$ cat src/rtl/counter_monitor_pkg.sv
// Shared types and constants for the counter_monitor block.
// The FSM state encoding here is also what the debug port `state` reports.
package counter_monitor_pkg;

    typedef enum logic [1:0] {
        IDLE  = 2'd0,
        TRACK = 2'd1,
        ERROR = 2'd2
    } state_e;

    localparam int WRAP_CNT_W = 8;

endpackage

$ cat src/rtl/counter_monitor_sat_counter.sv
// Saturating up-counter: counts `inc` pulses and holds at all-ones.
// `clr` zeroes it and wins over a simultaneous `inc`.
module sat_counter #(
    parameter int W = 8
) (
    input  logic         clk,
    input  logic         rstn,
    input  logic         inc,
    input  logic         clr,
    output logic [W-1:0] cnt
);

    logic [W-1:0] cnt_q;

    always_ff @(posedge clk or negedge rstn) begin
        if (!rstn) begin
            cnt_q <= '0;
        end else if (clr) begin
            cnt_q <= '0;
        end else if (inc && (cnt_q != '1)) begin
            cnt_q <= cnt_q + W'(1);
        end
    end

    assign cnt = cnt_q;

endmodule

$ cat src/rtl/counter_monitor.sv
// Watches a free-running counter for a constant-step sequence, flags violations
// (sticky err) and counts legal wraps to zero. Define COUNTER_MONITOR_ASSERT_EN for embedded assertions.
module counter_monitor
    import counter_monitor_pkg::*;
#(
    parameter int WIDTH = 4,
    parameter int STEP  = 1
) (
    input  logic                  clk,
    input  logic                  rstn,
    input  logic                  in_valid,
    input  logic [WIDTH-1:0]      in_value,
    output logic                  in_ready,
    input  logic                  clear,
    output logic                  wrap_pulse,
    output logic                  err,
    output logic [WRAP_CNT_W-1:0] wrap_count,
    output logic [1:0]            state
);

    localparam logic [WIDTH-1:0] STEP_W = WIDTH'(STEP);

    state_e           state_q;
    logic [WIDTH-1:0] prev_q;
    logic             err_q;
    logic             wrap_pulse_q;

    logic [WIDTH-1:0] expected_d;
    logic             accept;
    logic             legal_d;
    logic             wrap_event;

    // Handshake: a sample transfers on the rising edge where in_valid && in_ready.
    // in_ready drops while in ERROR and whenever clear is asserted.
    assign in_ready   = !clear && (state_q != ERROR);
    assign accept     = in_valid && in_ready;
    assign expected_d = prev_q + STEP_W;
    assign legal_d    = (in_value == expected_d);
    assign wrap_event = accept && (state_q == TRACK) && legal_d
                        && (in_value == '0) && (prev_q != '0);

    always_ff @(posedge clk or negedge rstn) begin
        if (!rstn) begin
            state_q      <= IDLE;
            prev_q       <= '0;
            err_q        <= 1'b0;
            wrap_pulse_q <= 1'b0;
        end else if (clear) begin
            state_q      <= IDLE;
            prev_q       <= '0;
            err_q        <= 1'b0;
            wrap_pulse_q <= 1'b0;
        end else begin
            wrap_pulse_q <= wrap_event;
            if (accept) begin
                case (state_q)
                    IDLE: begin
                        prev_q  <= in_value;
                        state_q <= TRACK;
                    end
                    TRACK: begin
                        if (legal_d) begin
                            prev_q <= in_value;
                        end else begin
                            state_q <= ERROR;
                            err_q   <= 1'b1;
                        end
                    end
                    default: state_q <= state_q;
                endcase
            end
        end
    end

    sat_counter #(
        .W(WRAP_CNT_W)
    ) u_wrap_cnt (
        .clk (clk),
        .rstn(rstn),
        .inc (wrap_event),
        .clr (clear),
        .cnt (wrap_count)
    );

    assign state      = state_q;
    assign err        = err_q;
    assign wrap_pulse = wrap_pulse_q;

`ifdef COUNTER_MONITOR_ASSERT_EN
    a_no_state3: assert property (@(posedge clk) disable iff (!rstn)
        state_q != 2'd3);
    a_err_sticky: assert property (@(posedge clk) disable iff (!rstn)
        (err_q && !clear) |=> err_q);
    a_wrap_in_track: assert property (@(posedge clk) disable iff (!rstn)
        wrap_pulse_q |-> (state_q == TRACK));
    a_wrap_cnt_mono: assert property (@(posedge clk) disable iff (!rstn)
        !clear |=> (wrap_count >= $past(wrap_count)));
`else
`endif

endmodule

$ cat config.mk
export PLATFORM = ihp-sg13g2
export DESIGN_NAME = counter_monitor
export DESIGN_NICKNAME = d
export VERILOG_FILES = /design/src/rtl/counter_monitor_pkg.sv /design/src/rtl/counter_monitor_sat_counter.sv /design/src/rtl/counter_monitor.sv
export SDC_FILE = /design/constraint.sdc
export NUM_CORES = 1
export LEC_CHECK = 0
export BUFFER_PORTS_ARGS = -buffer_cell sg13g2_buf_4
export CORE_MARGIN = 25
export CORE_UTILIZATION = 40
export CTS_BUF_LIST = sg13g2_buf_16
export DETAILED_ROUTE_END_ITERATION = 10
export GPL_ROUTABILITY_DRIVEN = 0
export PLACE_DENSITY = 0.7
export REMOVE_ABC_BUFFERS = 1
export SLEW_MARGIN = 20
export SYNTH_ARGS = -nofsm -noshare
export SYNTH_HDL_FRONTEND = slang
export SYNTH_SLANG_ARGS = --single-unit
$ cat constraint.sdc
create_clock -name clk -period 1.2 [get_ports clk]
set_input_delay 0.06 -clock clk [delete_from_list [all_inputs] [get_ports clk]]
set_output_delay 0.06 -clock clk [all_outputs]
set_load 0.02 [all_outputs]
# Yosys cells after proc, flatten, opt, wreduce, memory -nomap -nowiden
# Cells that the tools add are included.
totals:
  register_bits: 16
  latchBits: 0
  ram_bits: 0
  rom_bits: 0
  in_bits: 8
  output_inout_bits: 13
  wordCells: 47
  mem_count: 0
op_classes:
  addsub: 2
  mul: 0
  div: 0
  magnitude_cmp: 0
  n_eq_ne: 7
  shift: 0
  mux: 15
  bitwise_logic: 0
  reduce_logical: 18
op_table:
  columns: ["operator", "count"]
  rows:
  - ["$mux W8", 2]
  - ["$mux W4", 3]
  - ["$reduce_and A3 Y1", 3]
  - ["$add A8 B1 Y8 const B", 1]
  - ["$ne A8 B8 Y1 const B", 1]
  - ["$pmux W4 S2", 1]
  - ["$logic_and A1 B1 Y1", 7]
  - ["$mux W2", 3]
  - ["$ne A3 B3 Y1 const B", 2]
  - ["$reduce_bool A2 Y1", 3]
  - ["$mux W1", 5]
  - ["$add A4 B1 Y4 const B", 1]
  - ["$eq A4 B4 Y1", 1]
  - ["$logic_not A4 Y1", 1]
  - ["$ne A2 B2 Y1 const B", 2]
  - ["$pmux W2 S2", 1]
  - ["$reduce_bool A4 Y1", 1]
  - ["$reduce_bool A3 Y1", 1]
  - ["$eq A2 B1 Y1 const B", 1]
  - ["$logic_not A2 Y1", 1]
  - ["$logic_not A1 Y1", 1]

# Logic depth before layout (Yosys ltp)
# Gate-level depths: netlist of run 1.
logic_depth:
  ltp_word: 10
  depth_mapped: 8
  depth_no_buf: 6

# Hierarchy
# Synthesis of run 1 repeated with hierarchy kept, for this count alone.
hier_totals:
  cells_unflattened: 114
  hier_area_um2: 1707.4
by_module_without_submodules:
  columns: ["module", "n_inst", "cells_each", "area_each_um2", "seq_area_each_um2"]
  rows:
  - ["counter_monitor", 1, 71, 987.0, 391.9]
  - ["sat_counter", 1, 43, 720.3, 391.9]

# Worst setup path after synthesis of run 1
# Ideal clock, no wire load.
synth_path:
  path_kind: "reg2reg"
  startpoint: "reg state_q[0] (netlist: state[0])"
  endpoint: "reg u_wrap_cnt.cnt_q[4] (netlist: u_wrap_cnt.cnt[4])"
  setup_time_ns: 0.124
  arrival_time_ns: 1.039
  required_time_ns: 1.076
  path_slack_ns: 0.037
  path_stages_with_launch: 7
  path_buffers: 0
  synth_period_minus_slack_ns: 1.163
  path_cell_list: "dfrbpq_1 > inv_1 > nor4_2 > nand4_1 > nor3_1 > xnor2_1 > nor2_1"
synth_between:
  elab_chain_len: 9
  elab_cells_between_ends: 10
  classes_between: "eq/ne (2); reduce/logical (8)"
synth_lines:
  columns: ["element", "line", "source"]
  rows:
  - ["start: declaration", "counter_monitor.sv:23", "state_e state_q;"]
  - ["start signal: assignment", "counter_monitor.sv:69", "default: state_q <= state_q;"]
  - ["$ne A2 B2 Y1", "counter_monitor.sv:35", "assign in_ready = !clear && (state_q != ERROR);"]
  - ["$logic_and A1 B1 Y1", "counter_monitor.sv:35", null]
  - ["$logic_and A1 B1 Y1", "counter_monitor.sv:36", "assign accept = in_valid && in_ready;"]
  - ["$logic_and A1 B1 Y1 * (2 in series)", "counter_monitor.sv:39", "assign wrap_event = accept && (state_q == TRACK) && legal_d"]
  - ["$logic_and A1 B1 Y1 * (2 in series)", "counter_monitor.sv:40", "&& (in_value == '0) && (prev_q != '0);"]
  - ["$logic_and A1 B1 Y1 *", "counter_monitor_sat_counter.sv:20", "end else if (inc && (cnt_q != '1)) begin"]
  - ["$reduce_bool A2 Y1 (no source line) *", null, null]
  - ["end signal: assignment", "counter_monitor_sat_counter.sv:21", "cnt_q <= cnt_q + W'(1);"]
  - ["end: declaration", "counter_monitor_sat_counter.sv:13", "logic [W-1:0] cnt_q;"]
# Mark *: on every way between the ends. The rest lies on a longest branch, timed or not.
# A chain may end at the register's enable or synchronous reset.

# Worst setup path in the final report of run 1
layout_path:
  startpoint: "reg prev_q[1]"
  endpoint: "reg u_wrap_cnt.cnt_q[3] (netlist: u_wrap_cnt.cnt[3])"
layout_between:
  elab_chain_len: 7
  elab_cells_between_ends: 8
  classes_between: "add/sub (1); eq/ne (1); reduce/logical (6)"
layout_lines:
  columns: ["element", "line", "source"]
  rows:
  - ["start: declaration", "counter_monitor.sv:24", "logic [WIDTH-1:0] prev_q;"]
  - ["start signal: assignment", "counter_monitor.sv:58", "prev_q <= in_value;"]
  - ["start signal: assignment", "counter_monitor.sv:63", "prev_q <= in_value;"]
  - ["$add A4 B1 Y4", "counter_monitor.sv:37", "assign expected_d = prev_q + STEP_W;"]
  - ["$eq A4 B4 Y1", "counter_monitor.sv:38", "assign legal_d = (in_value == expected_d);"]
  - ["$logic_and A1 B1 Y1", "counter_monitor.sv:39", null]
  - ["$logic_and A1 B1 Y1", "counter_monitor.sv:40", null]
  - ["$logic_and A1 B1 Y1 *", "counter_monitor.sv:40", null]
  - ["$logic_and A1 B1 Y1 *", "counter_monitor_sat_counter.sv:20", null]
  - ["$reduce_bool A2 Y1 (no source line) *", null, null]
# Marked as above.

==> impl_metrics.yaml, run 1 <==
status:
  outcome: "complete, no violations"
global_route:
  antenna_found_initial: 0
  gr-total-overflow: 0
  grt_pass1_vias: 788
  grt_usage_pct: 3.65
  grt_pass1_wl_um: 4820
  grt_max_degree: 9
synthesis:
  synthTopCellsByCount: "16 x dfrbpq_1, 11 x nor2_1, 10 x nand2_1"
  synth-seq-cells: 16
  yosys_warnings: 1
  synth_flop_cell: "dfrbpq_1"
  synth.distinct_cells: 23
  synth.most_common_cell: "dfrbpq_1"
  synth.area.top_cells: "dfrbpq_1 48%, xnor2_1 7.1%, nor2_1 4.9%"
  synth_area_um2: 1630
  yosys.area.top_type_share_pct: 48.1
  synth_area_leader_cell: "dfrbpq_1"
  yosysSeqAreaShare_pct: 48.1
  syn_area_per_cell_um2: 16.1
  syn_inst: 101
floorplan:
  tapCellCount: 0
  chipHeight_um: 114
  die_x_um: 114
  dieArea_um2: 13000
  core_um2: 3830
  placementRows: 16
  ios: 21
  start_util_pct: 42.6
cells_and_area:
  finish.net_count: 147
  drive_gt1_share_pct: 28.5
  syn_to_final_growth_pct: 37.3
  utilization_pct: 58.4
  instances_no_fill: 137
  design_area_um2: 2240
  diodes: 0
sta:
  fmax_ghz: 0.878
  layout_min_cycle_time_ps: 1140
  whs_ps: 80.7
  finalWorstSetupSlack_ps: 60.9
  rsz0062_at_grt: "yes"
  setup_viol: 0
  slew_headroom_pct: 90.9
  tns_ps: 0
  min_period_over_period_pct: 94.9
  finalHoldViolations: 0
  skew_ps: 0.367
  slew_viol_final: 0
  worstMarginPinSlew_ps: 228
  drv_fanout: 0
job:
  max_cap_violations: 0
setup_path:
  critPathTopFamily: "simple AND/OR/NAND/NOR gates"
  critPathKind: "flip-flop to flip-flop"
  path_cells: "and2_1 -> xor2_1 -> a221oi_1 -> buf_2 -> buf_4 -> nor4_2 -> xnor2_1 -> nor2_1"
  reg2reg_from: "prev_q[1]$_DFFE_PN0P_"
  crit_path_end: "u_wrap_cnt.cnt[3]$_DFFE_PN0P_"
  worstSetupEndpointType: "flip-flop"
  crit_path_start: "prev_q[1]$_DFFE_PN0P_"
  reg2reg_slack_ps: 60
  cp-start-kind: "flip-flop"
  cp.required_ps: 1210
  critPathMaxFanout: 4
  max_stage_delay_ps: 200
  rr_endpoint: "u_wrap_cnt.cnt[3]$_DFFE_PN0P_"
  cp_num_buf_inv: 2
  worst_path_max_delay_cell: "dfrbpq_2"
  crit_arrival_ps: 1150
  worstRegToRegCells: 8
  worst-path-stages: 8
drt:
  vias: 742
  wl_per_cell_um: 21.6
  drtPass1Iterations: 4
  postRouteWirelength_um: 2970
  dr.first_iter.drc_count: 47
  final_antenna_net_count: 0
  via_per_inst: 5.42
  drcViolationCount: 0
hold_path:
  hold_path_class: "input pin to flip-flop"
  min_from: "clear"
cts:
  cts_buffer_depth: 2
  clk_latency_ps: 130
  cts_num_sinks: 16
  clk_pin_slew_worst_paths_ps: 20
  cts_hold_buf: 0
  cts_tree: "done"
  cts_root_buf: "buf_16"
  cts_max_level: 2
  cts_buffers: 5
placed_design:
  place.port_buffers: 20
  post-place-cells: 127
  dp_slack_ps: -38.4
  dp_hpwl_um: 2420
  dpl_cell_area_um2: 1940
power_and_ir_drop:
  ir_drop_uv: 8540
  p_leak_nw: 116
  powerDensity_nw_per_um2: 752
  finalPower_mw: 1.68
## worst min path at each step
stage,to,slack (ps),depth (start not counted)
2_1_floorplan,prev_q[0]$_DFFE_PN0P_,110,1
5_1_grt,prev_q[2]$_DFFE_PN0P_,80,2
4_1_cts,prev_q[2]$_DFFE_PN0P_,70,2
3_3_place_gp,prev_q[2]$_DFFE_PN0P_,220,2
6_report,prev_q[2]$_DFFE_PN0P_,80,2
3_5_place_dp,prev_q[0]$_DFFE_PN0P_,210,2
## placed cells by master (no fill, tap or decap), types with 5 or more instances in the layout
master and n:
dfrbpq_1 14, inv_1 5, nand2_1 10, nor3_1 6, a21oi_1 7, buf_1 10
buf_4 21, nor2_1 10, nand2b_1 8, xnor2_1 8, buf_16 5
## what timing repair did
action,CTS,global route
pin swaps,1,4
gates resized for setup,1,7
setup buffers,5,0
endpoints found under the setup margin,6,14
## per-layer routing
layer	vias to the layer above	part of all wire, %	GRT usage (%)	wire length [um]
Metal1	427	-	-	-
Metal2	309	65	10.8	1920
Metal3	6	34	4.54	1000
Metal4	0	1.5	0	44
Metal5	-	0	0	0
## state kept, by name (all words and copies together), names as in the netlist
signal,flops
state,2
wrap_pulse,1
u_wrap_cnt.cnt,8
err,1
prev_q,4
## power by group
part | internal, mW | total [mW] | switching [mW]
Sequential | 0.749 | 0.759 | 0.00994
Clock | 0.605 | 0.785 | 0.181
Combinational | 0.0704 | 0.140 | 0.0696
## area by class of cell
class                      count  area (um^2)
inverter                       5         27.2
clock buffer                   5          227
timing repair buffer          35          414
fill                         206         1590
multi-input combinational     76          784
sequential                    16          787
## cells by family (layout without fill, tap and decap cells)
group                     Yosys count  after routing  share of synthesized area [%]
muxes                               1              1                           1.22
and+or+nand+nor                    54             54                           30.7
AOI/OAI and AO/OA                  12             12                           7.01
buffers and inverters               9             45                           5.01
xor gates and xnor gates            9              9                           8.01
DFF                                16             16                           48.1
Note: power is estimated with default switching activity, not from simulation.
==> run 2: changes to the inputs <==
- CORE_MARGIN: 25 -> not set
- SETUP_SLACK_MARGIN: not set -> 0.4
==> run 2 against run 1 <==
Net effect: the flow now finishes with violations (setup timing); utilization is 3.0 points higher; register-to-register slack worse by 120 ps; clock skew hardly changed; sequential share of layout area is 1.6 points lower; first-iteration DRC count is 38% lower; die area is 25% lower; cell count is 5.1% higher; maximum frequency is 9.2% lower; hold slack worse by 4.5 ps; critical path depth is 1 higher; highest routed layer unchanged.
==> impl_metrics.yaml, run 2 (same netlist as run 1, synthesis figures left out) <==
status:
  outcome: "finished, violations left"
  violations: "setup timing"
floorplan:
  chipHeight_um: 98.9
  ios: 21
  die_x_um: 98.9
  placementRows: 16
  dieArea_um2: 9770
  start_util_pct: 42.6
  tapCellCount: 0
  core_um2: 3830
cells_and_area:
  mostFrequentLayoutCell: "buf_4"
  syn_to_final_growth_pct: 44.3
  finish.net_count: 154
  drive_gt1_share_pct: 33.3
  nFillCells: 184
  design_area_um2: 2350
  largest_reg_flops: 8
  diodes: 0
  final_cell_mix: "20 x buf_4, 16 x buf_1, 12 x dfrbpq_1, 10 x nor2_1, 10 x nand2_1"
drt:
  metal4_length_um: 39
  metal3WireLength_um: 1090
  drcViolationCount: 0
  drtPass1Iterations: 4
  via_per_inst: 5.61
  wl_per_cell_um: 22.5
  dr.first_iter.drc_count: 29
  final_antenna_net_count: 0
  postRouteWirelength_um: 3240
  metal2_length_um: 2120
  vias: 808
global_route:
  grt_pass1_vias: 825
  grt_pass1_wl_um: 5340
  grt_max_degree: 9
  grt_usage_pct: 5.30
  gr-total-overflow: 0
  antenna_found_initial: 0
sta:
  slew_viol_final: 0
  min_period_over_period_pct: 105
  slew_headroom_pct: 90.7
  worstMarginPinSlew_ps: 233
  finalWorstSetupSlack_ps: -54.8
  layout_min_cycle_time_ps: 1250
  drv_fanout: 0
  setup_viol: 7
  fmax_ghz: 0.797
  skew_ps: 0.728
  rsz0062_at_grt: "yes"
  finalHoldViolations: 0
power_and_ir_drop:
  finalPower_mw: 1.72
  powerDensity_nw_per_um2: 730
  ir_drop_uv: 9110
  p_leak_nw: 114
hold_path:
  min_to: "state[0]$_DFFE_PN0P_"
  hold_path_class: "input pin to flip-flop"
  min_from: "clear"
  min_path_cells: 2
setup_path:
  reg2reg_from: "prev_q[3]$_DFFE_PN0P_"
  worst_path_max_delay_cell: "dfrbpq_2"
  cp.required_ps: 1210
  worstRegToRegCells: 9
  critPathMaxFanout: 5
  critPathTopFamily: "buffers and inverters"
  crit_arrival_ps: 1270
  cp_num_buf_inv: 3
  path_cells: "xnor2_1 -> and2_1 -> a221oi_1 -> buf_2 -> buf_1 -> buf_2 -> nor2_1 -> xnor2_1 -> nor2_1"
  max_stage_delay_ps: 180
  cp-start-kind: "flip-flop"
  reg2reg_slack_ps: -50
  worstSetupEndpointType: "flip-flop"
  critPathKind: "flip-flop to flip-flop"
  rr_endpoint: "u_wrap_cnt.cnt[0]$_DFFE_PN0P_"
cts:
  cts_buffers: 5
  cts_max_level: 2
  cts_root_buf: "buf_16"
  cts_buffer_depth: 2
  cts_num_sinks: 16
  clk_pin_slew_worst_paths_ps: 20
  clk_latency_ps: 130
  cts_tree: "done"
  cts_hold_buf: 0
job:
  max_cap_violations: 0
placed_design:
  place.port_buffers: 20
  dpl_cell_area_um2: 1940
  dp_hpwl_um: 2250
==> run 2: cell count changes in the layout (fill, tap and decap cells not counted), sizes merged <==
cell / before / now
buf: 40 / 47
==> run 2: worst max-delay path by stage <==
stage / startpoint / endpoint / slack (ps) / cells past startpoint
2_1_floorplan: prev_q[3]$_DFFE_PN0P_ / prev_q[0]$_DFFE_PN0P_ / -200 / 6
3_3_place_gp: prev_q[0]$_DFFE_PN0P_ / u_wrap_cnt.cnt[2]$_DFFE_PN0P_ / 40 / 8
3_5_place_dp: prev_q[0]$_DFFE_PN0P_ / u_wrap_cnt.cnt[2]$_DFFE_PN0P_ / -5 / 8
4_1_cts: prev_q[3]$_DFFE_PN0P_ / prev_q[1]$_DFFE_PN0P_ / 60 / 8
5_1_grt: prev_q[3]$_DFFE_PN0P_ / u_wrap_cnt.cnt[3]$_DFFE_PN0P_ / -140 / 8
6_report: prev_q[3]$_DFFE_PN0P_ / u_wrap_cnt.cnt[0]$_DFFE_PN0P_ / -50 / 9
==> run 2: timing repair <==
item                       4_1_cts  5_1_grt
pin swaps                       16        7
gates cloned                     0        0
setup buffers                   10        2
resized for setup               17        2
setup endpoints to repair       16       16
==> run 2: power by group <==
part	internal, mW	switching (mW)	total [mW]
clock	0.605	0.185	0.790
sequential	0.750	0.00898	0.759
combinational	0.0869	0.0833	0.170
total	1.44	0.278	1.72
==> run 2: metrics by stage <==
stage                     setup TNS, ps  setup WS [ps]  hold WS, ps  utilization [%]  cells
after CTS                             0           57.4         72.5             60.9    142
after floorplan                   -1070           -201          113                -     97
final                              -254          -54.8         76.2             61.4    144
after detailed placement          -4.86          -4.86          215             50.7    127
after global placement                0           37.6          210             50.7    127
after global routing              -1340           -135         72.2             61.4    144
==> run 2: area by class of cell <==
cell class / instances / area [um^2] / share of cell area [%]
Inverter: 5 / 27.2 / 1.16
Clock buffer: 5 / 227 / 9.64
Multi-Input combinational cell: 76 / 818 / 34.8
Sequential cell: 16 / 791 / 33.6
Timing Repair Buffer: 42 / 490 / 20.8
==> run 2: routing by layer <==
layer | global-route usage (%) | part of all wire (%) | vias to the layer above
Metal1 | - | - | 440
Metal2 | 16.6 | 65 | 361
Metal3 | 6.06 | 34 | 7
Metal4 | 0 | 1.2 | 0
Metal5 | 0 | 0 | -
==> run 3: changes to the inputs <==
- clock period: 1.2 -> 1.47 ns (I/O delays scaled with it)
==> run 3 against run 2 <==
Net effect: the run now ends clean; die area stayed put; sequential power shrank 18%; clock-buffer cell count stayed put; power decreased by 19%; design area down 3.2%; cell count shrank 3.5%; first-iteration DRC count increased to 2.6 times the previous value; critical endpoint is now prev_q[1]$_DFFE_PN0P_.
==> impl_metrics.yaml, run 3 (same netlist as run 1, synthesis figures left out) <==
global_route:
  grt_pass1_wl_um: 5060
  gr-total-overflow: 0
  grt_usage_pct: 4.98
  grt_max_degree: 9
  grt_pass1_vias: 827
  antenna_found_initial: 0
sta:
  layout_min_cycle_time_ps: 1240
  worstMarginPinSlew_ps: 226
  tns_ps: 0
  skew_ps: 2.46
  fmax_ghz: 0.807
  min_period_over_period_pct: 84.3
  rsz0062_at_grt: "yes"
  finalWorstSetupSlack_ps: 231
  whs_ps: 86.6
  setup_viol: 0
  slew_viol_final: 0
  drv_fanout: 0
  slew_headroom_pct: 91.0
  finalHoldViolations: 0
cts:
  cts_hold_buf: 0
  cts_num_sinks: 16
  clk_latency_ps: 130
  cts_root_buf: "buf_16"
  cts_max_level: 2
  cts_buffers: 5
  clk_pin_slew_worst_paths_ps: 20
  cts_buffer_depth: 2
  cts_tree: "done"
cells_and_area:
  largest_reg_flops: 8
  drive_gt1_share_pct: 31.7
  instances_no_fill: 139
  mostFrequentLayoutCell: "buf_4"
  syn_to_final_growth_pct: 39.7
  finish.net_count: 149
  final_cell_mix: "21 x buf_4, 13 x dfrbpq_1, 12 x buf_1, 10 x nor2_1, 9 x nand2_1"
  diodes: 0
  utilization_pct: 59.5
hold_path:
  hold_path_class: "input pin to flip-flop"
job:
  max_cap_violations: 0
drt:
  wl_per_cell_um: 22.6
  drcViolationCount: 0
  postRouteWirelength_um: 3150
  final_antenna_net_count: 0
  drtPass1Iterations: 4
  dr.first_iter.drc_count: 75
  via_per_inst: 5.65
  vias: 785
setup_path:
  cp-start-kind: "flip-flop"
  critPathKind: "flip-flop to flip-flop"
  critPathMaxFanout: 4
  worstSetupEndpointType: "flip-flop"
  crit_arrival_ps: 1250
  cp.required_ps: 1480
power_and_ir_drop:
  p_leak_nw: 113
  powerDensity_nw_per_um2: 609
  ir_drop_uv: 14000
floorplan:
  chipHeight_um: 98.9
  dieArea_um2: 9770
  die_x_um: 98.9
  ios: 21
  placementRows: 16
  tapCellCount: 0
  core_um2: 3830
  start_util_pct: 42.6
status:
  outcome: "complete, no violations"
placed_design:
  post-place-cells: 123
  dp_slack_ps: 134
  dp_hpwl_um: 2260
  place.port_buffers: 20
-- run 3: worst paths after layout --
kind / start / endpoint / slack [ps] / cells after the start
min in group asynchronous: rstn / prev_q[1]$_DFFE_PN0P_ / 120 / 1
hold reg to reg: err$_DFFE_PN0P_ / err$_DFFE_PN0P_ / 300 / 2
setup reg to reg: prev_q[3]$_DFFE_PN0P_ / prev_q[1]$_DFFE_PN0P_ / 230 / 7
max in group asynchronous: rstn / u_wrap_cnt.cnt[1]$_DFFE_PN0P_ / 1070 / 2
hold / removal: clear / prev_q[1]$_DFFE_PN0P_ / 90 / 2
setup / recovery: prev_q[3]$_DFFE_PN0P_ / prev_q[1]$_DFFE_PN0P_ / 230 / 7
-- run 3: layout make-up --
cell class	count	area, um^2
Fill cell	212	1550
Multi-Input combinational cell	76	807
Sequential cell	16	789
Timing Repair Buffer	37	428
Clock buffer	5	227
Inverter	5	27.2
-- run 3: repair_timing --
item	in CTS	in global routing
setup endpoints to repair	13	16
setup buffers	8	3
gates resized for setup	7	5
pin swaps	14	8
cloned	0	0
-- run 3: per-layer routing --
metal	vias up	global-route usage (%)	wire, um
Metal5	-	0	0
Metal4	0	0	40
Metal3	8	6.63	1150
Metal2	350	14.3	1960
Metal1	427	-	-
-- run 3: per-stage QoR --
stage                     total power [mW]  instance area, um^2
final                                 1.39                 2280
after global routing                  1.43                 2280
after CTS                             1.38                 2240
after detailed placement             0.724                 1910
after global placement               0.720                 1910
after floorplan                      0.673                 1580
-- run 3: critical path, stage by stage (launching register included) --
cell and delay [ps]:
dfrbpq_2 180, xnor2_1 130, and2_1 110, a221oi_1 220
o21ai_1 190, buf_2 130, nand2b_1 90, a21oi_1 70
-- run 3: power by group --
| group | total, mW | internal [mW] | switching (mW) |
|---|---|---|---|
| Clock | 0.646 | 0.494 | 0.152 |
| Sequential | 0.621 | 0.612 | 0.00946 |
| Combinational | 0.121 | 0.0576 | 0.0633 |
| Total | 1.39 | 1.16 | 0.225 |
